The PDK used here is IHP SG13G2 with a modified .lib file: the timing, capacitance and power values were changed, while the .lef, .gds and wire RC files are unchanged. All results below are for the modified .lib, and differ from what the original PDK gives.

$ cat src/rtl/change_dispenser_pkg.sv
// Currency codes, note values and dispenser state encoding shared with the payment FSM.
package change_dispenser_pkg;

  localparam logic [3:0] CUR_NONE = 4'b0000;
  localparam logic [3:0] CUR_5    = 4'b0001;
  localparam logic [3:0] CUR_10   = 4'b0010;
  localparam logic [3:0] CUR_20   = 4'b0011;
  localparam logic [3:0] CUR_50   = 4'b0100;
  localparam logic [3:0] CUR_100  = 4'b0101;
  localparam logic [3:0] CUR_500  = 4'b0110;
  localparam logic [3:0] CUR_1000 = 4'b0111;
  localparam logic [3:0] CUR_END  = 4'b1000;

  localparam int NUM_DENOM = 7;
  localparam int AMT_W     = 16;

  typedef enum logic [1:0] {
    ST_IDLE,
    ST_SELECT,
    ST_ISSUE,
    ST_FINISH
  } disp_state_t;

  function automatic logic [AMT_W-1:0] cur_value(input logic [3:0] code);
    logic [AMT_W-1:0] val;
    case (code)
      CUR_5:    val = 16'd5;
      CUR_10:   val = 16'd10;
      CUR_20:   val = 16'd20;
      CUR_50:   val = 16'd50;
      CUR_100:  val = 16'd100;
      CUR_500:  val = 16'd500;
      CUR_1000: val = 16'd1000;
      default:  val = 16'd0;
    endcase
    return val;
  endfunction

  function automatic logic cur_legal(input logic [3:0] code);
    return (code != CUR_NONE) && (code < CUR_END);
  endfunction

endpackage

$ cat src/rtl/change_dispenser_note_stock_bank.sv
// Per-denomination note stock: saturating refill, single decrement port, nonzero flags.
// Bit gi of nonzero corresponds to currency code gi+1.
module note_stock_bank
  import change_dispenser_pkg::*;
#(
  parameter int              CNT_W      = 8,
  parameter logic [CNT_W-1:0] INIT_STOCK = CNT_W'(20)
) (
  input  logic                 clk,
  input  logic                 rst,
  input  logic                 refill_en,
  input  logic [3:0]           refill_code,
  input  logic [CNT_W-1:0]     refill_count,
  input  logic                 dec_en,
  input  logic [3:0]           dec_code,
  output logic [NUM_DENOM-1:0] nonzero
);

  generate
    for (genvar gi = 0; gi < NUM_DENOM; gi++) begin : g_cnt
      localparam logic [3:0] CODE = 4'(gi + 1);

      logic [CNT_W-1:0] stock_reg;
      logic [CNT_W-1:0] stock_next;
      logic [CNT_W:0]   sum;

      always_comb begin
        sum        = {1'b0, stock_reg} + {1'b0, refill_count};
        stock_next = stock_reg;
        if (refill_en && (refill_code == CODE)) begin
          // Carry out of the add means the counter would wrap: clamp to full scale.
          stock_next = sum[CNT_W] ? '1 : sum[CNT_W-1:0];
        end else if (dec_en && (dec_code == CODE) && (stock_reg != '0)) begin
          stock_next = stock_reg - CNT_W'(1);
        end
      end

      always_ff @(posedge clk) begin
        if (rst) begin
          stock_reg <= INIT_STOCK;
        end else begin
          stock_reg <= stock_next;
        end
      end

      assign nonzero[gi] = (stock_reg != '0);
    end
  endgenerate

endmodule

$ cat src/rtl/change_dispenser.sv
// Pays out a change amount one note at a time, largest affordable in-stock denomination
// first, and reports whatever could not be dispensed.
module change_dispenser
  import change_dispenser_pkg::*;
#(
  parameter int              CNT_W      = 8,
  parameter logic [CNT_W-1:0] INIT_STOCK = CNT_W'(20)
) (
  input  logic             clk,
  input  logic             rst,
  input  logic             start,
  input  logic [15:0]      amount,
  input  logic             disp_ready,
  input  logic             refill_valid,
  input  logic [3:0]       refill_code,
  input  logic [CNT_W-1:0] refill_count,
  output logic             note_valid,
  output logic [3:0]       note_code,
  output logic             busy,
  output logic             done,
  output logic [15:0]      remainder,
  output logic [CNT_W-1:0] note_count
);

  disp_state_t state_reg, state_next;
  logic [AMT_W-1:0] rem_reg, rem_next;
  logic [AMT_W-1:0] remainder_reg, remainder_next;
  logic [3:0]       code_reg, code_next;
  logic [CNT_W-1:0] count_reg, count_next;

  logic                 refill_en;
  logic                 dec_en;
  logic [NUM_DENOM-1:0] nonzero;
  logic [NUM_DENOM-1:0] eligible;
  logic [3:0]           pick_code;
  logic                 pick_found;

  note_stock_bank #(
    .CNT_W      (CNT_W),
    .INIT_STOCK (INIT_STOCK)
  ) u_stock (
    .clk          (clk),
    .rst          (rst),
    .refill_en    (refill_en),
    .refill_code  (refill_code),
    .refill_count (refill_count),
    .dec_en       (dec_en),
    .dec_code     (code_reg),
    .nonzero      (nonzero)
  );

  generate
    for (genvar gi = 0; gi < NUM_DENOM; gi++) begin : g_elig
      assign eligible[gi] = nonzero[gi] && (cur_value(4'(gi + 1)) <= rem_reg);
    end
  endgenerate

  // Ascending scan so the highest eligible code is the one left standing.
  always_comb begin
    pick_code  = CUR_NONE;
    pick_found = |eligible;
    for (int i = 0; i < NUM_DENOM; i++) begin
      if (eligible[i]) begin
        pick_code = 4'(i + 1);
      end
    end
  end

  always_comb begin
    state_next     = state_reg;
    rem_next       = rem_reg;
    remainder_next = remainder_reg;
    code_next      = code_reg;
    count_next     = count_reg;
    refill_en      = 1'b0;
    dec_en         = 1'b0;

    case (state_reg)
      ST_IDLE: begin
        refill_en = refill_valid && cur_legal(refill_code);
        if (start) begin
          rem_next   = amount;
          count_next = '0;
          state_next = ST_SELECT;
        end
      end
      ST_SELECT: begin
        if (pick_found) begin
          code_next  = pick_code;
          state_next = ST_ISSUE;
        end else begin
          remainder_next = rem_reg;
          state_next     = ST_FINISH;
        end
      end
      ST_ISSUE: begin
        if (disp_ready) begin
          rem_next   = rem_reg - cur_value(code_reg);
          dec_en     = 1'b1;
          count_next = (count_reg == '1) ? count_reg : count_reg + CNT_W'(1);
          state_next = ST_SELECT;
        end
      end
      ST_FINISH: begin
        state_next = ST_IDLE;
      end
      default: begin
        state_next = ST_IDLE;
      end
    endcase
  end

  always_ff @(posedge clk) begin
    if (rst) begin
      state_reg     <= ST_IDLE;
      rem_reg       <= '0;
      remainder_reg <= '0;
      code_reg      <= CUR_NONE;
      count_reg     <= '0;
    end else begin
      state_reg     <= state_next;
      rem_reg       <= rem_next;
      remainder_reg <= remainder_next;
      code_reg      <= code_next;
      count_reg     <= count_next;
    end
  end

  assign note_valid = (state_reg == ST_ISSUE);
  assign note_code  = code_reg;
  assign busy       = (state_reg != ST_IDLE);
  assign done       = (state_reg == ST_FINISH);
  assign remainder  = remainder_reg;
  assign note_count = count_reg;

endmodule

$ cat config.mk
export PLATFORM = ihp-sg13g2
export DESIGN_NAME = change_dispenser
export DESIGN_NICKNAME = d
export VERILOG_FILES = /design/src/rtl/change_dispenser_pkg.sv /design/src/rtl/change_dispenser_note_stock_bank.sv /design/src/rtl/change_dispenser.sv
export SDC_FILE = /design/constraint.sdc
export NUM_CORES = 1
export LEC_CHECK = 0
export ABC_CLOCK_PERIOD_IN_PS = 1900
export BUFFER_PORTS_ARGS = -buffer_cell sg13g2_buf_4
export CAP_MARGIN = 20
export CORE_ASPECT_RATIO = 1.4
export CORE_MARGIN = 20
export CORE_UTILIZATION = 40
export DETAILED_ROUTE_END_ITERATION = 8
export LIB_FILES = /design/modified/sg13g2_stdcell_typ_1p20V_25C.lib
export PLACE_DENSITY = 0.53
export SYNTH_ARGS = -nofsm -noshare
export SYNTH_HDL_FRONTEND = slang
export SYNTH_SLANG_ARGS = --single-unit
$ cat constraint.sdc
create_clock -name clk -period 1.9 [get_ports clk]
set_clock_uncertainty 0.05 [all_clocks]
set_input_delay 0.285 -clock clk [delete_from_list [all_inputs] [get_ports clk]]
set_output_delay 0.285 -clock clk [all_outputs]
set_load 0.02 [all_outputs]
$ cat ihp-sg13g2_excerpts/config.mk
# Some lines of ihp-sg13g2/config.mk
# The design's config.mk overrides what is set with ?=.
export DONT_USE_CELLS += \
sg13g2_lgcp_1 \
sg13g2_sighold \
sg13g2_slgcp_1 \
sg13g2_dfrbp_2
export IO_PLACER_V ?= Metal2
export IO_PLACER_H ?= Metal3
export MIN_ROUTING_LAYER    ?= Metal2
export MAX_ROUTING_LAYER    ?= Metal5
$ cat ihp-sg13g2_excerpts/tech.lef
# Some lines of ihp-sg13g2/lef/sg13g2_tech.lef
LAYER Metal2
  TYPE ROUTING ;
  DIRECTION VERTICAL ;
  PITCH 0.48 ;
  WIDTH 0.20 ;
END Metal2
LAYER Metal3
  TYPE ROUTING ;
  DIRECTION HORIZONTAL ;
  PITCH 0.42 ;
  WIDTH 0.20 ;
END Metal3
LAYER Metal4
  TYPE ROUTING ;
  DIRECTION VERTICAL ;
  PITCH 0.48 ;
  WIDTH 0.20 ;
END Metal4
LAYER Metal5
  TYPE ROUTING ;
  DIRECTION HORIZONTAL ;
  PITCH 0.42 ;
  WIDTH 0.20 ;
END Metal5
# Some lines of ihp-sg13g2/lef/sg13g2_stdcell.lef
SITE CoreSite
  CLASS CORE ;
  SIZE 0.48 BY 3.78 ;
END CoreSite
$ cat ihp-sg13g2_excerpts/setRC.tcl
# Some lines of ihp-sg13g2/setRC.tcl
# kohm/um and pF/um, for estimates until the routed wires are extracted.
set_layer_rc -layer Metal2 -resistance 2.53519E-03 -capacitance 1.69121E-04
set_layer_rc -layer Metal3 -resistance 1.54329E-03 -capacitance 1.82832E-04
set_layer_rc -layer Metal4 -resistance 6.31424E-04 -capacitance 1.66454E-04
set_layer_rc -layer Metal5 -resistance 6.84051E-04 -capacitance 8.57431E-05
set_wire_rc -signal -resistance 2.07259E-03 -capacitance 1.73072E-04
set_wire_rc -clock -resistance 2.48603E-03 -capacitance 1.44812E-04
$ cat ihp-sg13g2_excerpts/modified/cells.lib
/* modified .lib (not the original values) */
/* Excerpt of the modified library that the flow read. Cells: for some kinds of gate, the type with
   the most total area after synthesis (run 1). It also covers part of the worst setup path after
   synthesis (run 1). Delay tables are given for some arcs of that path, cut to the rows and columns
   near its slews and loads. Further tables are examples, with their first few index points only.
   Everything else is left out. */
/* /design/modified/sg13g2_stdcell_typ_1p20V_25C.lib (modified) */
library (sg13g2_stdcell_typ_1p20V_25C) {
  delay_model : table_lookup;
  capacitive_load_unit (1,pf);
  leakage_power_unit : "1pW";
  time_unit : "1ns";
  voltage_unit : "1V";
  input_threshold_pct_fall : 50;
  input_threshold_pct_rise : 50;
  nom_voltage : 1.2;
  output_threshold_pct_fall : 50;
  output_threshold_pct_rise : 50;
  slew_lower_threshold_pct_fall : 20;
  slew_lower_threshold_pct_rise : 20;
  slew_upper_threshold_pct_fall : 80;
  slew_upper_threshold_pct_rise : 80;
  power_lut_template (POWER_7x7ds1) {
    variable_1 : input_transition_time;
    variable_2 : total_output_net_capacitance;
  }
  lu_table_template (TIMING_DELAY_7x7ds1) {
    variable_1 : input_net_transition;
    variable_2 : total_output_net_capacitance;
  }
  power_lut_template (passive_POWER_7x1ds1) {
    variable_1 : input_transition_time;
  }
  cell (sg13g2_a21oi_1) {
    area : 9.072;
    cell_leakage_power : 83.5682;
    pin (Y) {
      direction : "output";
      function : "!((A1*A2)+B1)";
      max_capacitance : 0.3;
    }
    pin (A1) {
      direction : "input";
      capacitance : 0.00352629;
    }
    pin (A2) {
      direction : "input";
      capacitance : 0.0035679;
    }
    pin (B1) {
      direction : "input";
      capacitance : 0.0033676;
    }
  }
  cell (sg13g2_a21oi_2) {
    area : 14.5152;
    pin (Y) {
      direction : "output";
      function : "!((A1*A2)+B1)";
      max_capacitance : 0.6;
      timing () {
        related_pin : "A1";
        timing_sense : negative_unate;
        timing_type : combinational;
        cell_fall (TIMING_DELAY_7x7ds1) {
          index_1 ("0.0966, 0.174");
          index_2 ("0.001, 0.0468");
          values ( \
            "0.0439695, 0.121205", \
            "0.0556591, 0.146617" \
          );
        }
      }
    }
    pin (A1) {
      direction : "input";
      capacitance : 0.00680126;
    }
    pin (A2) {
      direction : "input";
      capacitance : 0.00711393;
    }
    pin (B1) {
      direction : "input";
      capacitance : 0.00659893;
    }
  }
  cell (sg13g2_and2_1) {
    area : 9.072;
    cell_leakage_power : 138.986;
    pin (X) {
      direction : "output";
      function : "(A*B)";
      max_capacitance : 0.3;
      timing () {
        related_pin : "A";
        timing_sense : positive_unate;
        timing_type : combinational;
        cell_rise (TIMING_DELAY_7x7ds1) {
          index_1 ("0.0186, 0.0966, 0.174");
          index_2 ("0.001, 0.0234");
          values ( \
            "0.052375, 0.106715", \
            "0.0778049, 0.132914", \
            "0.0944927, 0.150254" \
          );
        }
      }
    }
    pin (A) {
      direction : "input";
      capacitance : 0.00246628;
    }
    pin (B) {
      direction : "input";
      capacitance : 0.00246004;
    }
  }
  cell (sg13g2_buf_1) {
    area : 7.2576;
    cell_leakage_power : 71.7061;
    pin (X) {
      direction : "output";
      function : "A";
      max_capacitance : 0.3;
    }
    pin (A) {
      direction : "input";
      capacitance : 0.00282924;
    }
  }
  cell (sg13g2_buf_4) {
    area : 14.5152;
    pin (X) {
      direction : "output";
      function : "A";
      max_capacitance : 1.2;
      timing () {
        related_pin : "A";
        timing_sense : positive_unate;
        timing_type : combinational;
        cell_fall (TIMING_DELAY_7x7ds1) {
          index_1 ("0.0186, 0.0966, 0.174");
          index_2 ("0.001, 0.0936, 0.156");
          values ( \
            "0.0586979, 0.119047, 0.152335", \
            "0.0938544, 0.155152, 0.188587", \
            "0.117053, 0.180312, 0.213717" \
          );
        }
      }
    }
    pin (A) {
      direction : "input";
      capacitance : 0.00462769;
    }
  }
  cell (sg13g2_dfrbpq_1) {
    area : 48.9888;
    cell_leakage_power : 490.095;
    pin (Q) {
      direction : "output";
      function : "IQ";
      max_capacitance : 0.3;
      timing () {
        related_pin : "CLK";
        timing_sense : non_unate;
        timing_type : rising_edge;
        cell_fall (TIMING_DELAY_7x7ds1) {
          index_1 ("0.0186, 0.0966");
          index_2 ("0.001, 0.0234");
          values ( \
            "0.148114, 0.200753", \
            "0.184218, 0.236979" \
          );
        }
      }
    }
    pin (CLK) {
      direction : "input";
      capacitance : 0.00307434;
      internal_power () {
        rise_power (passive_POWER_7x1ds1) {
          index_1 ("0.0186, 0.0966");
          values ( \
            "0.0104945, 0.0101275" \
          );
        }
      }
    }
    pin (D) {
      direction : "input";
      capacitance : 0.00157578;
    }
    pin (RESET_B) {
      direction : "input";
      capacitance : 0.00564619;
    }
    ff (IQ,IQN) {
      clear : "RESET_B'";
      clocked_on : "CLK";
      next_state : "D";
    }
  }
  cell (sg13g2_inv_1) {
    area : 5.4432;
    cell_leakage_power : 37.8019;
    pin (Y) {
      direction : "output";
      function : "!(A)";
      max_capacitance : 0.3;
      timing () {
        related_pin : "A";
        timing_sense : negative_unate;
        timing_type : combinational;
        cell_rise (TIMING_DELAY_7x7ds1) {
          index_1 ("0.0186, 0.0966, 0.174");
          index_2 ("0.001, 0.0234");
          values ( \
            "0.0230325, 0.0950845", \
            "0.0446134, 0.142664", \
            "0.0553944, 0.180354" \
          );
        }
      }
    }
    pin (A) {
      direction : "input";
      capacitance : 0.0031542;
    }
  }
  cell (sg13g2_mux2_1) {
    area : 18.144;
    cell_leakage_power : 219.242;
    pin (X) {
      direction : "output";
      function : "(!S*A0)+(S*A1)";
      max_capacitance : 0.3;
      timing () {
        related_pin : "A0";
        timing_sense : positive_unate;
        timing_type : combinational;
        cell_rise (TIMING_DELAY_7x7ds1) {
          index_1 ("0.0186, 0.0966");
          index_2 ("0.001, 0.0234");
          values ( \
            "0.0575442, 0.108982", \
            "0.0834113, 0.135091" \
          );
        }
      }
    }
    pin (A0) {
      direction : "input";
      capacitance : 0.00361472;
    }
    pin (A1) {
      direction : "input";
      capacitance : 0.00374999;
    }
    pin (S) {
      direction : "input";
      capacitance : 0.0065654;
    }
  }
  cell (sg13g2_nand2_1) {
    area : 7.2576;
    cell_leakage_power : 86.1203;
    pin (Y) {
      direction : "output";
      function : "!(A*B)";
      max_capacitance : 0.3;
    }
    pin (A) {
      direction : "input";
      capacitance : 0.00294365;
    }
    pin (B) {
      direction : "input";
      capacitance : 0.00303768;
    }
  }
  cell (sg13g2_nand3_1) {
    area : 9.072;
    pin (Y) {
      direction : "output";
      function : "!(A*B*C)";
      max_capacitance : 0.3;
      timing () {
        related_pin : "C";
        timing_sense : negative_unate;
        timing_type : combinational;
        cell_fall (TIMING_DELAY_7x7ds1) {
          index_1 ("0.0966, 0.174");
          index_2 ("0.001, 0.0234");
          values ( \
            "0.0555382, 0.149921", \
            "0.0669256, 0.167623" \
          );
        }
      }
    }
    pin (A) {
      direction : "input";
      capacitance : 0.00293737;
    }
    pin (B) {
      direction : "input";
      capacitance : 0.00306968;
    }
    pin (C) {
      direction : "input";
      capacitance : 0.00303875;
    }
  }
  cell (sg13g2_nor2_1) {
    area : 7.2576;
    cell_leakage_power : 55.5587;
    pin (Y) {
      direction : "output";
      function : "!(A+B)";
      max_capacitance : 0.3;
      internal_power () {
        related_pin : "B";
        rise_power (POWER_7x7ds1) {
          index_1 ("0.0186, 0.0966, 0.174");
          index_2 ("0.001, 0.0234, 0.039");
          values ( \
            "0.0029629, 0.00351708, 0.00352041", \
            "0.00285225, 0.00318111, 0.00322822", \
            "0.00305664, 0.00315177, 0.00317702" \
          );
        }
      }
    }
    pin (A) {
      direction : "input";
      capacitance : 0.00377044;
    }
    pin (B) {
      direction : "input";
      capacitance : 0.00361963;
    }
  }
  cell (sg13g2_nor4_2) {
    area : 21.7728;
    pin (Y) {
      direction : "output";
      function : "!(A+B+C+D)";
      max_capacitance : 0.6;
      timing () {
        related_pin : "C";
        timing_sense : negative_unate;
        timing_type : combinational;
        cell_rise (TIMING_DELAY_7x7ds1) {
          index_1 ("0.0186, 0.0966, 0.174");
          index_2 ("0.001, 0.0468");
          values ( \
            "0.0768513, 0.307865", \
            "0.0967386, 0.329808", \
            "0.110107, 0.35021" \
          );
        }
      }
    }
    pin (A) {
      direction : "input";
      capacitance : 0.00714101;
    }
    pin (B) {
      direction : "input";
      capacitance : 0.00708928;
    }
    pin (C) {
      direction : "input";
      capacitance : 0.00703335;
    }
    pin (D) {
      direction : "input";
      capacitance : 0.00686212;
    }
  }
  cell (sg13g2_o21ai_1) {
    area : 9.072;
    cell_leakage_power : 102.578;
    pin (Y) {
      direction : "output";
      function : "!((A1+A2)*B1)";
      max_capacitance : 0.3;
      timing () {
        related_pin : "A1";
        timing_sense : negative_unate;
        timing_type : combinational;
        cell_rise (TIMING_DELAY_7x7ds1) {
          index_1 ("0.0186, 0.0966");
          index_2 ("0.001, 0.0234");
          values ( \
            "0.0554784, 0.18561", \
            "0.0791391, 0.212507" \
          );
        }
      }
      internal_power () {
        related_pin : "B1";
        rise_power (POWER_7x7ds1) {
          index_1 ("0.0186, 0.0966");
          index_2 ("0.001, 0.0234");
          values ( \
            "0.00214041, 0.00278949", \
            "0.00194658, 0.00249118" \
          );
        }
      }
    }
    pin (A1) {
      direction : "input";
      capacitance : 0.00360756;
    }
    pin (A2) {
      direction : "input";
      capacitance : 0.00357444;
    }
    pin (B1) {
      direction : "input";
      capacitance : 0.0034343;
    }
  }
  cell (sg13g2_or2_1) {
    area : 9.072;
    cell_leakage_power : 109.15;
    pin (X) {
      direction : "output";
      function : "(A+B)";
      max_capacitance : 0.3;
    }
    pin (A) {
      direction : "input";
      capacitance : 0.00234531;
    }
    pin (B) {
      direction : "input";
      capacitance : 0.00218226;
    }
  }
  cell (sg13g2_or4_1) {
    area : 14.5152;
    pin (X) {
      direction : "output";
      function : "(A+B+C+D)";
      max_capacitance : 0.3;
      timing () {
        related_pin : "B";
        timing_sense : positive_unate;
        timing_type : combinational;
        cell_fall (TIMING_DELAY_7x7ds1) {
          index_1 ("0.0186, 0.0966");
          index_2 ("0.001, 0.0234, 0.039");
          values ( \
            "0.114235, 0.169003, 0.194982", \
            "0.130946, 0.185813, 0.211906" \
          );
        }
      }
    }
    pin (A) {
      direction : "input";
      capacitance : 0.00245846;
    }
    pin (B) {
      direction : "input";
      capacitance : 0.00237229;
    }
    pin (C) {
      direction : "input";
      capacitance : 0.00234117;
    }
    pin (D) {
      direction : "input";
      capacitance : 0.00226318;
    }
  }
  cell (sg13g2_tiehi) {
    area : 7.2576;
    cell_leakage_power : 58.6468;
    pin (L_HI) {
      direction : "output";
      function : "1";
    }
  }
  cell (sg13g2_xnor2_1) {
    area : 14.5152;
    cell_leakage_power : 114.913;
    pin (Y) {
      direction : "output";
      function : "!(A^B)";
      max_capacitance : 0.3;
      timing () {
        related_pin : "A";
        timing_sense : non_unate;
        timing_type : combinational;
        cell_rise (TIMING_DELAY_7x7ds1) {
          index_1 ("0.0186, 0.0966, 0.174");
          index_2 ("0.001, 0.0234, 0.039");
          values ( \
            "0.0435169, 0.149132, 0.221078", \
            "0.0655502, 0.174866, 0.247103", \
            "0.0792378, 0.197094, 0.269954" \
          );
        }
      }
    }
    pin (A) {
      direction : "input";
      capacitance : 0.00601532;
    }
    pin (B) {
      direction : "input";
      capacitance : 0.00544449;
    }
  }
}
(results with the modified .lib)
; Cells and area after synthesis (run 1), for the excerpt's cell types
[synth_cell_usage]
columns = cell, n, total_area_um2
row1 = dfrbpq_1, 101, 4947.9
row2 = nor2_1, 136, 987.0
row3 = o21ai_1, 105, 952.6
row4 = xnor2_1, 64, 929.0
row5 = a21oi_1, 99, 898.1
row6 = nand2_1, 95, 689.5
row7 = or2_1, 59, 535.2
row8 = buf_1, 67, 486.3
row9 = and2_1, 53, 480.8
row10 = mux2_1, 23, 417.3
row11 = buf_4, 26, 377.4
row12 = nand3_1, 40, 362.9
row13 = inv_1, 43, 234.1
row14 = a21oi_2, 14, 203.2
row15 = nor4_2, 7, 152.4
row16 = or4_1, 8, 116.1
row17 = tiehi, 1, 7.3
row18 = types not in the excerpt (22), 375, 4318.7
row19 = all cells, 1316, 17095.7

; Worst setup path after synthesis (run 1), arc by arc
; Ideal clock, no wire load.
[synth_launch]
path_kind = register to register
launch_clk_at_ns = 0.0000
[synth_arcs]
columns = cell, pins, edges, in_slew_ns, load_cap_pF, arc_delay_ns, t_out_ns
row1 = dfrbpq_1, CLK->Q, rise->fall, 0.0000, 0.0117, 0.1646, 0.1646
row2 = or4_1, B->X, fall->fall, 0.0433, 0.0044, 0.1279, 0.2925
row3 = buf_4, A->X, fall->fall, 0.0294, 0.0308, 0.0830, 0.3756
row4 = nor4_2, C->Y, fall->rise, 0.0360, 0.0135, 0.1443, 0.5199
row5 = a21oi_2, A1->Y, rise->fall, 0.1485, 0.0124, 0.0734, 0.5933
row6 = nor4_2, C->Y, fall->rise, 0.0524, 0.0064, 0.1127, 0.7060
row7 = nand3_1, C->Y, rise->fall, 0.0991, 0.0119, 0.1020, 0.8080
row8 = or2_2, B->X, fall->fall, 0.0856, 0.0210, 0.1122, 0.9202
row9 = buf_16, A->X, fall->fall, 0.0379, 0.0705, 0.0796, 0.9998
row10 = buf_16, A->X, fall->fall, 0.0278, 0.0213, 0.0669, 1.0667
row11 = or2_1, B->X, fall->fall, 0.0191, 0.0069, 0.0650, 1.1317
row12 = a21oi_2, A1->Y, fall->rise, 0.0251, 0.0016, 0.0320, 1.1637
[synth_capture]
t_arrival_ns = 1.1637
required_time_ns = 1.7328
path_slack_ns = 0.5691

(results with the modified .lib)
==> impl_metrics.toml, run 1 <==
[die]
tapcell.inserted = 0
die-area_sq_um = 61100
io_pins = 64
initial_core_util_pct = 40.6
die_y_um = 285
die_w_um = 215
core_area_sq_um = 42200
num_rows = 64

[sta]
period_minus_slack_ns = 1.63
drv_fanout = 1
fmax_ghz = 0.615
tightest_slew_ns = 0.329
post-route-period-util_pct = 85.6
rsz0062_at_grt = "false"
hold_viol = 0
finalSetupViolCount = 0
slew_violations = 0
setup_slack_ns = 0.273
relSlewSlack_pct = 86.9
setup_tns_ns = 0

[synth]
synth_compound_area_share_pct = 20.2
synth_top_cell_by_area = "dfrbpq_1"
synth_simple_gate_area_share_pct = 31.8
synth_xor_area_share_pct = 6.96
netlist.area_leader.share_pct = 28.9
seq_area_frac_synth_pct = 28.9
ys_warn_count = 1
synthDistinctLibCells = 39
synth_comb_area_leader = "simple AND/OR/NAND/NOR gates"
synth_mux_area_share_pct = 2.44
netlist_area_sq_um = 17100
synthCells = 1316
synth-seq-cells = 101
synth_area_leaders = "dfrbpq_1, nor2_1, o21ai_1, xnor2_1, a21oi_1"
synth_area_per_cell_sq_um = 13.0

[clock_tree]
cts_tree = "done"
clk_latency_ns = 0.32
hold_buffers = 0
cts_resized = 0
cts_buffer_depth = 2
cts-root-buf = "buf_8"
cts-buffers-inserted = 17
cts-htree-levels = 4
clk_pin_slew_ns = 0.03
cts.sinks = 101
postCtsSetupBuffers = 0

[worst_setup_path]
path_max_fanout = 8
crit_path_end_kind = "flop"
required_ns = 2.04
worstSetupStartpointType = "flop"
path_cells = "buf_1 -> nand2_1 -> nor3_1 -> nand2b_1 -> nor2_1 -> nor2_1 -> nor4_1 -> a221oi_1 -> a221oi_1"
cp.arrival_ns = 1.77
slowest_delay_ns = 0.29
crit_type = "reg2reg"
crit_slowest_cell = "nor3_1"

[cells_and_area]
antenna_cells = 0
nNetsFinal = 1514
fillCellCount = 2710
fin_area_sq_um = 19100
final_common_cell = "nor2_1"
multi_input_area_sq_um = 10500
largest_register_ffs = 56
drive_gt1_share_pct = 9.06
layout_common_cells = "nor2_1, o21ai_1, buf_1, dfrbpq_1, tiehi"
seq_area_sq_um = 4950
area_growth_pct = 11.9

[drt]
vias = 9479
ant_nets = 0
routedWlPerCell_um = 26.8
first_pass_iters = 5
via_per_inst = 6.36
drtIter0Drc = 585
drcViolationCount = 0
drt-total-wl_mm = 40.0

[power_and_ir_drop]
switching_share_pct = 25.0
p_switching_mw = 1.47
ir_worst_vdd_uv = 11500
clkPwrFrac_pct = 33.9
p_comb_share_pct = 17.9
p_leak_nw = 1470
intPower_mw = 4.41
power_density_nw_per_um2 = 307
power_frac_seq_pct = 48.2

[placement]
finalWeightedCongestion = 0.503
hpwl_mm = 32.3
dp_slack_ns = 0.267
placed_area_sq_um = 18300
port-buffer-count = 62

[grt]
grt_remaining_overflow = 0
gr-usage-all-layers_pct = 8.75
grt_max_degree = 17
first_global_vias = 8965
antenna_found_initial = 0
grt_pass1_wl_mm = 61.2

[status]
violations = "fanout limit"
outcome = "finished, violations left"

[worst_hold_path]
min_path_type = "in2reg"

[run]
cap_violations = 0
==> final timing paths <==
check,startpoint,cells after the start,slack [ns],to
max,note_code[1],9,0.27,u_stock.g_cnt[5].stock_reg[5]
min,rst,2,0.07,u_stock.g_cnt[0].stock_reg[5]
max reg2reg,note_code[1],9,0.27,u_stock.g_cnt[5].stock_reg[5]
min reg2reg,remainder[2],2,0.22,remainder[2]
==> cell usage after synthesis <==
cell type / number
a221oi_1: 44
buf_8: 3
tielo: 1
nor3_1: 54
or2_2: 1
a22oi_1: 37
nor2b_2: 2
nand3b_1: 13
inv_8: 1
buf_1: 67
and4_1: 5
mux2_1: 23
tiehi: 1
nor4_1: 18
or3_1: 20
o21ai_1: 105
nor2b_1: 20
or4_1: 8
a21oi_1: 99
inv_4: 1
inv_1: 43
nand3_1: 40
xor2_1: 18
nand4_1: 18
nor3_2: 4
buf_4: 26
buf_16: 2
buf_2: 38
and3_1: 10
or2_1: 59
a21o_1: 28
and2_1: 53
nand2_1: 95
xnor2_1: 64
nor4_2: 7
dfrbpq_1: 101
nand2b_1: 37
a21oi_2: 14
nor2_1: 136
==> logic make-up after synthesis <==
family	count (synthesis)
AO/OA/AOI/OAI	327
XOR/XNOR	82
buffers and inverters	181
flip-flops	101
multiplexers	23
other	2
AND/OR/NAND/NOR	600
==> critical path, delay by kind of cell, from the launching register on <==
kind / cells / cell delay (ns)
and+or+nand+nor: 6 / 0.89
DFF: 1 / 0.23
buffers and inverters: 1 / 0.19
AOI/OAI and AO/OA: 2 / 0.14
==> stage by stage <==
step / instances / hold WS [ns] / power, mW / utilization, %
6_report: 1490 / 0.0718 / 5.88 / 45.4
5_1_grt: 1490 / 0.0218 / 6.14 / 45.4
3_5_place_dp: 1462 / 0.214 / 3.91 / 43.4
2_1_floorplan: 1416 / 0.216 / 3.66 / -
4_1_cts: 1490 / 0.0257 / 5.94 / 45.4
3_3_place_gp: 1462 / 0.212 / 3.91 / 43.4
==> power groups by stage <==
stage / sequential [mW] / clock, mW / combinational, mW
floorplan: 2.82 / 0 / 0.841
global placement: 2.86 / 0 / 1.05
detailed placement: 2.86 / 0 / 1.05
CTS: 2.84 / 2.05 / 1.05
global route: 2.84 / 2.14 / 1.16
finish: 2.84 / 1.99 / 1.05
==> routing by layer <==
layer	global-route usage, %	wire, um
Metal5	0	4
Metal4	0.0788	2130
Metal3	12.3	15700
Metal2	23.8	22100
==> area by class of cell <==
cell class              count  area share (%)
repair buffers            182            9.60
tie cells                 102            3.87
flip-flops and latches    101            25.9
inverters                  45            1.37
clock buffers              28            4.44
multi-input cells        1032            54.9
Note: power is estimated with default switching activity, not from simulation.
==> run 2: changes to the inputs <==
--- a/config.mk
+++ b/config.mk
@@ -10,10 +10,10 @@
 export CAP_MARGIN = 20
 export CORE_ASPECT_RATIO = 1.4
 export CORE_MARGIN = 20
-export CORE_UTILIZATION = 40
+export CORE_UTILIZATION = 50
 export DETAILED_ROUTE_END_ITERATION = 8
 export LIB_FILES = /design/modified/sg13g2_stdcell_typ_1p20V_25C.lib
-export PLACE_DENSITY = 0.53
+export PLACE_DENSITY = 0.65
 export SYNTH_ARGS = -nofsm -noshare
 export SYNTH_HDL_FRONTEND = slang
 export SYNTH_SLANG_ARGS = --single-unit
(results with the modified .lib)
==> impl_metrics.toml, run 2 (same netlist as run 1, synthesis figures left out) <==
[clock_tree]
clk_pin_slew_ns = 0.03
cts-htree-levels = 4
cts-buffers-inserted = 17
cts_tree = "done"
hold_buffers = 0
cts-root-buf = "buf_8"
cts.sinks = 101
cts_buffer_depth = 2
cts_resized = 0
clk_latency_ns = 0.31
postCtsSetupBuffers = 0

[sta]
hold_viol = 0
finalSetupViolCount = 0
slew_violations = 0
whs_ns = 0.0714
setup_slack_ns = 0.283
post-route-period-util_pct = 85.1
fmax_ghz = 0.619
drv_fanout = 1
setup_tns_ns = 0
period_minus_slack_ns = 1.62
relSlewSlack_pct = 86.8
rsz0062_at_grt = "false"
tightest_slew_ns = 0.330

[worst_hold_path]
hp-start = "rst"
min_path_type = "in2reg"
hold_end = "u_stock.g_cnt[5].stock_reg[5]"
hold_depth = 2

[die]
io_pins = 64
die_y_um = 259
core_area_sq_um = 33600
die-area_sq_um = 50800
die_w_um = 196
tapcell.inserted = 0
initial_core_util_pct = 50.9
num_rows = 57

[drt]
via_per_inst = 6.37
first_pass_iters = 5
drt-total-wl_mm = 37.8
metal4WireLength_mm = 2.06
routedWlPerCell_um = 25.3
drtIter0Drc = 686
dr.max_layer_used = "Metal4"
drcViolationCount = 0
metal2_length_mm = 20.6
vias = 9496
ant_nets = 0
wl_metal3_mm = 15.1

[grt]
gr-usage-all-layers_pct = 10.0
antenna_found_initial = 0
grt_remaining_overflow = 0
grt_pass1_wl_mm = 59.3
first_global_vias = 8972
grt_max_degree = 17

[power_and_ir_drop]
power_density_nw_per_um2 = 308
p_comb_share_pct = 17.8
ir_worst_vdd_uv = 8450
power_frac_seq_pct = 48.2
intPower_mw = 4.41
p_switching_mw = 1.48
clkPwrFrac_pct = 34.0
total_power_mw = 5.89
p_leak_nw = 943
switching_share_pct = 25.1

[worst_setup_path]
required_ns = 2.04
crit_type = "reg2reg"
path_max_fanout = 8
crit_path_end_kind = "flop"
cp.arrival_ns = 1.76
reg2reg_depth = 9
reg2reg_from = "rem_reg[2]"
r2r_slack_ns = 0.28
rr_endpoint = "rem_reg[9]"
worstSetupStartpointType = "flop"

[status]
outcome = "finished, violations left"
violations = "fanout limit"

[cells_and_area]
nNetsFinal = 1515
final_common_cell = "nor2_1"
area_growth_pct = 11.7
final_cells = 1491
drive_gt1_share_pct = 8.58
multi_input_area_sq_um = 10500
fin_area_sq_um = 19100
largest_register_ffs = 56
layout_common_cells = "nor2_1, buf_1, o21ai_1, dfrbpq_1, tiehi"
final_util_pct = 56.8
fillCellCount = 1979
antenna_cells = 0
seq_area_sq_um = 4950

[placement]
hpwl_mm = 30.2
placed_area_sq_um = 18300
finalWeightedCongestion = 0.519
port-buffer-count = 62
dp.cells = 1463
dp_slack_ns = 0.194

[run]
cap_violations = 0
[run 2: cell types whose count changed in the layout (fill, tap and decap cells not counted), sizes merged]
cell	previous run	this run
buf	210	211
[run 2: final cells by class]
type	count	share of cell area [%]
Tie cell	102	3.88
Sequential cell	101	25.9
Multi-Input combinational cell	1032	55.0
Clock buffer	28	4.45
Inverter	45	1.38
Timing Repair Buffer	183	9.41
[run 2: worst max-delay path, stage by stage, from the launching register on]
cell and delay (ns):
dfrbpq_1 0.26, inv_1 0.15, a22oi_1 0.07, o21ai_1 0.07
a221oi_1 0.23, buf_1 0.21, mux2_1 0.15, nor3_1 0.12
mux2_1 0.14, a21oi_1 0.04
[run 2: layer usage]
layer | GRT usage, % | vias to the layer above
Metal1 | - | 4879
Metal2 | 27.6 | 4307
Metal3 | 13.9 | 310
Metal4 | 0.293 | 0
Metal5 | 0 | -
[run 2: worst max path at each step]
stage,slack [ns],start,to,cells after the start
2_1_floorplan,0.57,rem_reg[12],remainder[5],11
3_3_place_gp,0.19,disp_ready,u_stock.g_cnt[5].stock_reg[3],8
3_5_place_dp,0.19,disp_ready,u_stock.g_cnt[5].stock_reg[3],8
4_1_cts,0.28,rem_reg[2],rem_reg[9],9
5_1_grt,0.12,state_reg[1],u_stock.g_cnt[5].stock_reg[3],7
6_report,0.28,rem_reg[2],rem_reg[9],9
[run 2: power groups by stage]
stage / combinational [mW] / clock, mW / sequential [mW]
final: 1.05 / 2.00 / 2.84
after CTS: 1.04 / 2.04 / 2.83
after global placement: 1.03 / 0 / 2.86
after detailed placement: 1.03 / 0 / 2.86
after global routing: 1.15 / 2.12 / 2.84
after floorplan: 0.841 / 0 / 2.82
==> run 3: changes to the inputs <==
--- a/config.mk
+++ b/config.mk
@@ -5,7 +5,7 @@
 export SDC_FILE = /design/constraint.sdc
 export NUM_CORES = 1
 export LEC_CHECK = 0
-export ABC_CLOCK_PERIOD_IN_PS = 1900
+export ABC_CLOCK_PERIOD_IN_PS = 1300
 export BUFFER_PORTS_ARGS = -buffer_cell sg13g2_buf_4
 export CAP_MARGIN = 20
 export CORE_ASPECT_RATIO = 1.4
@@ -13,7 +13,8 @@
 export CORE_UTILIZATION = 50
 export DETAILED_ROUTE_END_ITERATION = 8
 export LIB_FILES = /design/modified/sg13g2_stdcell_typ_1p20V_25C.lib
-export PLACE_DENSITY = 0.65
+export PLACE_DENSITY = 0.68
 export SYNTH_ARGS = -nofsm -noshare
 export SYNTH_HDL_FRONTEND = slang
+export SYNTH_HIERARCHICAL = 1
 export SYNTH_SLANG_ARGS = --single-unit
==> constraint.sdc (replaced) <==
create_clock -name clk -period 1.3 [get_ports clk]
set_clock_uncertainty 0.05 [all_clocks]
set_input_delay 0.195 -clock clk [delete_from_list [all_inputs] [get_ports clk]]
set_output_delay 0.195 -clock clk [all_outputs]
set_load 0.02 [all_outputs]
(results with the modified .lib)
==> impl_metrics.toml, run 3 <==
[status]
outcome = "finished, violations left"
violations = "fanout limit, setup timing"

[die]
num_rows = 57
die-area_sq_um = 51700
die_y_um = 261
initial_core_util_pct = 51.5
tapcell.inserted = 0
die_w_um = 198
io_pins = 64
core_area_sq_um = 33900

[worst_setup_path]
crit_slowest_cell = "dfrbpq_2"
required_ns = 1.44
cpMostUsedCell = "buf_2"
worstSetupStartpointType = "flop"
reg2reg_depth = 12
path_buf_inv = 3
cp-startpoint = "u_stock/g_cnt[0].stock_reg[1]"
r2r_slack_ns = -0.18
reg2reg_from = "u_stock/g_cnt[0].stock_reg[1]"
crit_path_end_kind = "flop"
crit_type = "reg2reg"
cp_top_family = "simple AND/OR/NAND/NOR gates"
path_max_fanout = 3
rr_endpoint = "state_reg[0]"
slowest_delay_ns = 0.19
cp.arrival_ns = 1.62
crit_path_end = "state_reg[0]"
path_cells = "nor4_2 -> buf_2 -> nor2b_1 -> nor2b_2 -> nand2_2 -> nand2_1 -> nand3b_1 -> buf_1 -> buf_2 -> o21ai_1 -> a21oi_1 -> nor2_2"
path_depth = 12

[clock_tree]
cts-root-buf = "buf_8"
cts_buffer_depth = 2
cts_tree = "done"
cts-htree-levels = 4
cts.sinks = 101
cts-buffers-inserted = 17
clk_pin_slew_ns = 0.03
clk_latency_ns = 0.32

[grt]
antenna_found_initial = 0
grt_max_degree = 17
gr-usage-all-layers_pct = 10.8
grt_pass1_wl_mm = 66.3
first_global_vias = 10400
grt_remaining_overflow = 0

[placement]
dp_slack_ns = -0.216
dp.cells = 1769
hpwl_mm = 33.8
finalWeightedCongestion = 0.517
port-buffer-count = 62

[cells_and_area]
layout_common_cells = "buf_1, o21ai_1, nor2_1, tiehi, nand2_1"
area_growth_pct = 34.1
final_cells = 1864
antenna_cells = 0
fillCellCount = 1737
largest_register_ffs = 56
nNetsFinal = 1888
drive_gt1_share_pct = 21.1
final_common_cell = "buf_1"

[drt]
vias = 11500
routedWlPerCell_um = 23.7
first_pass_iters = 5
ant_nets = 0
drcViolationCount = 0
via_per_inst = 6.15
drt-total-wl_mm = 44.1
drtIter0Drc = 939

[sta]
finalSetupViolCount = 46
tightest_slew_ns = 0.262
fmax_ghz = 0.677
setup_tns_ns = -2.98
period_minus_slack_ns = 1.48
setup_slack_ns = -0.177
hold_viol = 0
rsz0062_at_grt = "true"
relSlewSlack_pct = 89.5
slew_violations = 0
post-route-period-util_pct = 114
drv_fanout = 1

[power_and_ir_drop]
power_density_nw_per_um2 = 384
p_leak_nw = 730
ir_worst_vdd_uv = 35700
total_power_mw = 8.99

[synth]
yosys_most_used_dff = "dfrbpq_1"
synthCells = 1352
synth_area_leaders = "dfrbpq_1, o21ai_1, a21oi_1, nor2_1, xnor2_1"
synthDistinctLibCells = 40
synth-seq-cells = 101
synth_top_cell_by_area = "dfrbpq_1"
netlist.area_leader.share_pct = 28.3
ys_warn_count = 4
synth_area_per_cell_sq_um = 12.9
seq_area_frac_synth_pct = 28.3
netlist_area_sq_um = 17500
synth_common_cells = "nor2_1, o21ai_1, nand2_1"
yosysMostFrequentCell = "nor2_1"

[worst_hold_path]
min_path_type = "in2reg"

[run]
cap_violations = 0
==> run 3: changes by cell type after synthesis, moves of 7 or more <==
cell,delta
a21oi_1,+10
and2_1,-8
buf_4,-14
buf_8,+11
inv_1,+12
nand2_1,+27
nand2b_1,-18
nand4_1,+10
nor4_1,+7
o21ai_1,+26
or2_1,-24
or3_1,-11
xor2_1,+9
==> run 3: through the flow <==
stage / hold WS [ns] / util [%] / area, sq um
floorplan: 0.232 / - / 18300
global placement: 0.213 / 61.4 / 20800
detailed placement: 0.215 / 61.4 / 20800
CTS: 0.00369 / 65.6 / 22300
global route: 0.0153 / 69.0 / 23400
finish: 0.0349 / 69.0 / 23400
==> run 3: how the worst min path moves through the flow <==
stage                                          endpoint  slack [ns]  cells past startpoint                           from
after detailed placement                   remainder[5]        0.22                      2                   remainder[5]
after global placement                     remainder[6]        0.21                      2                   remainder[6]
after global routing                         rem_reg[5]        0.02                      3                      amount[5]
final                                        rem_reg[5]        0.03                      3                      amount[5]
after CTS                                   rem_reg[14]       0.004                      4                     amount[14]
after floorplan           u_stock/g_cnt[4].stock_reg[1]        0.23                      2  u_stock/g_cnt[4].stock_reg[1]
==> run 3: layer usage <==
layer   global-route usage (%)  wire [um]  up-vias
Metal3                    14.1      15800      613
Metal1                       -          -     5693
Metal2                    30.1      24000     5156
Metal4                    1.06       4340        4
Metal5                       0         25        -
==> run 3: where the power goes <==
group          switching (mW)  total (mW)  internal (mW)
registers              0.0578        4.10           4.04
clock network            1.12        2.87           1.75
logic                    1.14        2.02          0.886
total                    2.32        8.99           6.68
==> run 3: final cells by class <==
class | instances | area [sq um] | area share [%]
multi-input cells | 1057 | 11300 | 48.3
repair buffers | 513 | 5150 | 22.0
flip-flops and latches | 101 | 4970 | 21.2
clock buffers | 28 | 849 | 3.63
tie cells | 106 | 769 | 3.29
inverters | 59 | 363 | 1.55
==> run 3: tightest hold or removal path, cell delays in order <==
cell,delay (ns)
buf_4,0.05
nand4_1,0.02
nand4_1,0.08
==> run 3: cells by family (layout without fill, tap and decap cells) <==
| kind of cell | count (synthesis) | after routing | share of synthesized area [%] |
|---|---|---|---|
| simple gates | 586 | 586 | 30.0 |
| compound gates | 360 | 360 | 21.4 |
| buf+inv | 191 | 600 | 10.5 |
| flops | 101 | 101 | 28.3 |
| xor+xnor | 93 | 93 | 7.73 |
| mux | 18 | 18 | 1.87 |
| other cells | 3 | 106 | 0.125 |
==> run 3: what timing repair did <==
| action | 4_1_cts | 5_1_grt |
|---|---|---|
| gates resized for setup | 60 | 157 |
| cloned | 0 | 0 |
| endpoints found under the hold margin | 3 | 2 |
| setup buffers | 27 | 42 |
| hold buffers | 3 | 2 |
| setup endpoints to repair | 73 | 95 |
| pin swaps | 27 | 98 |
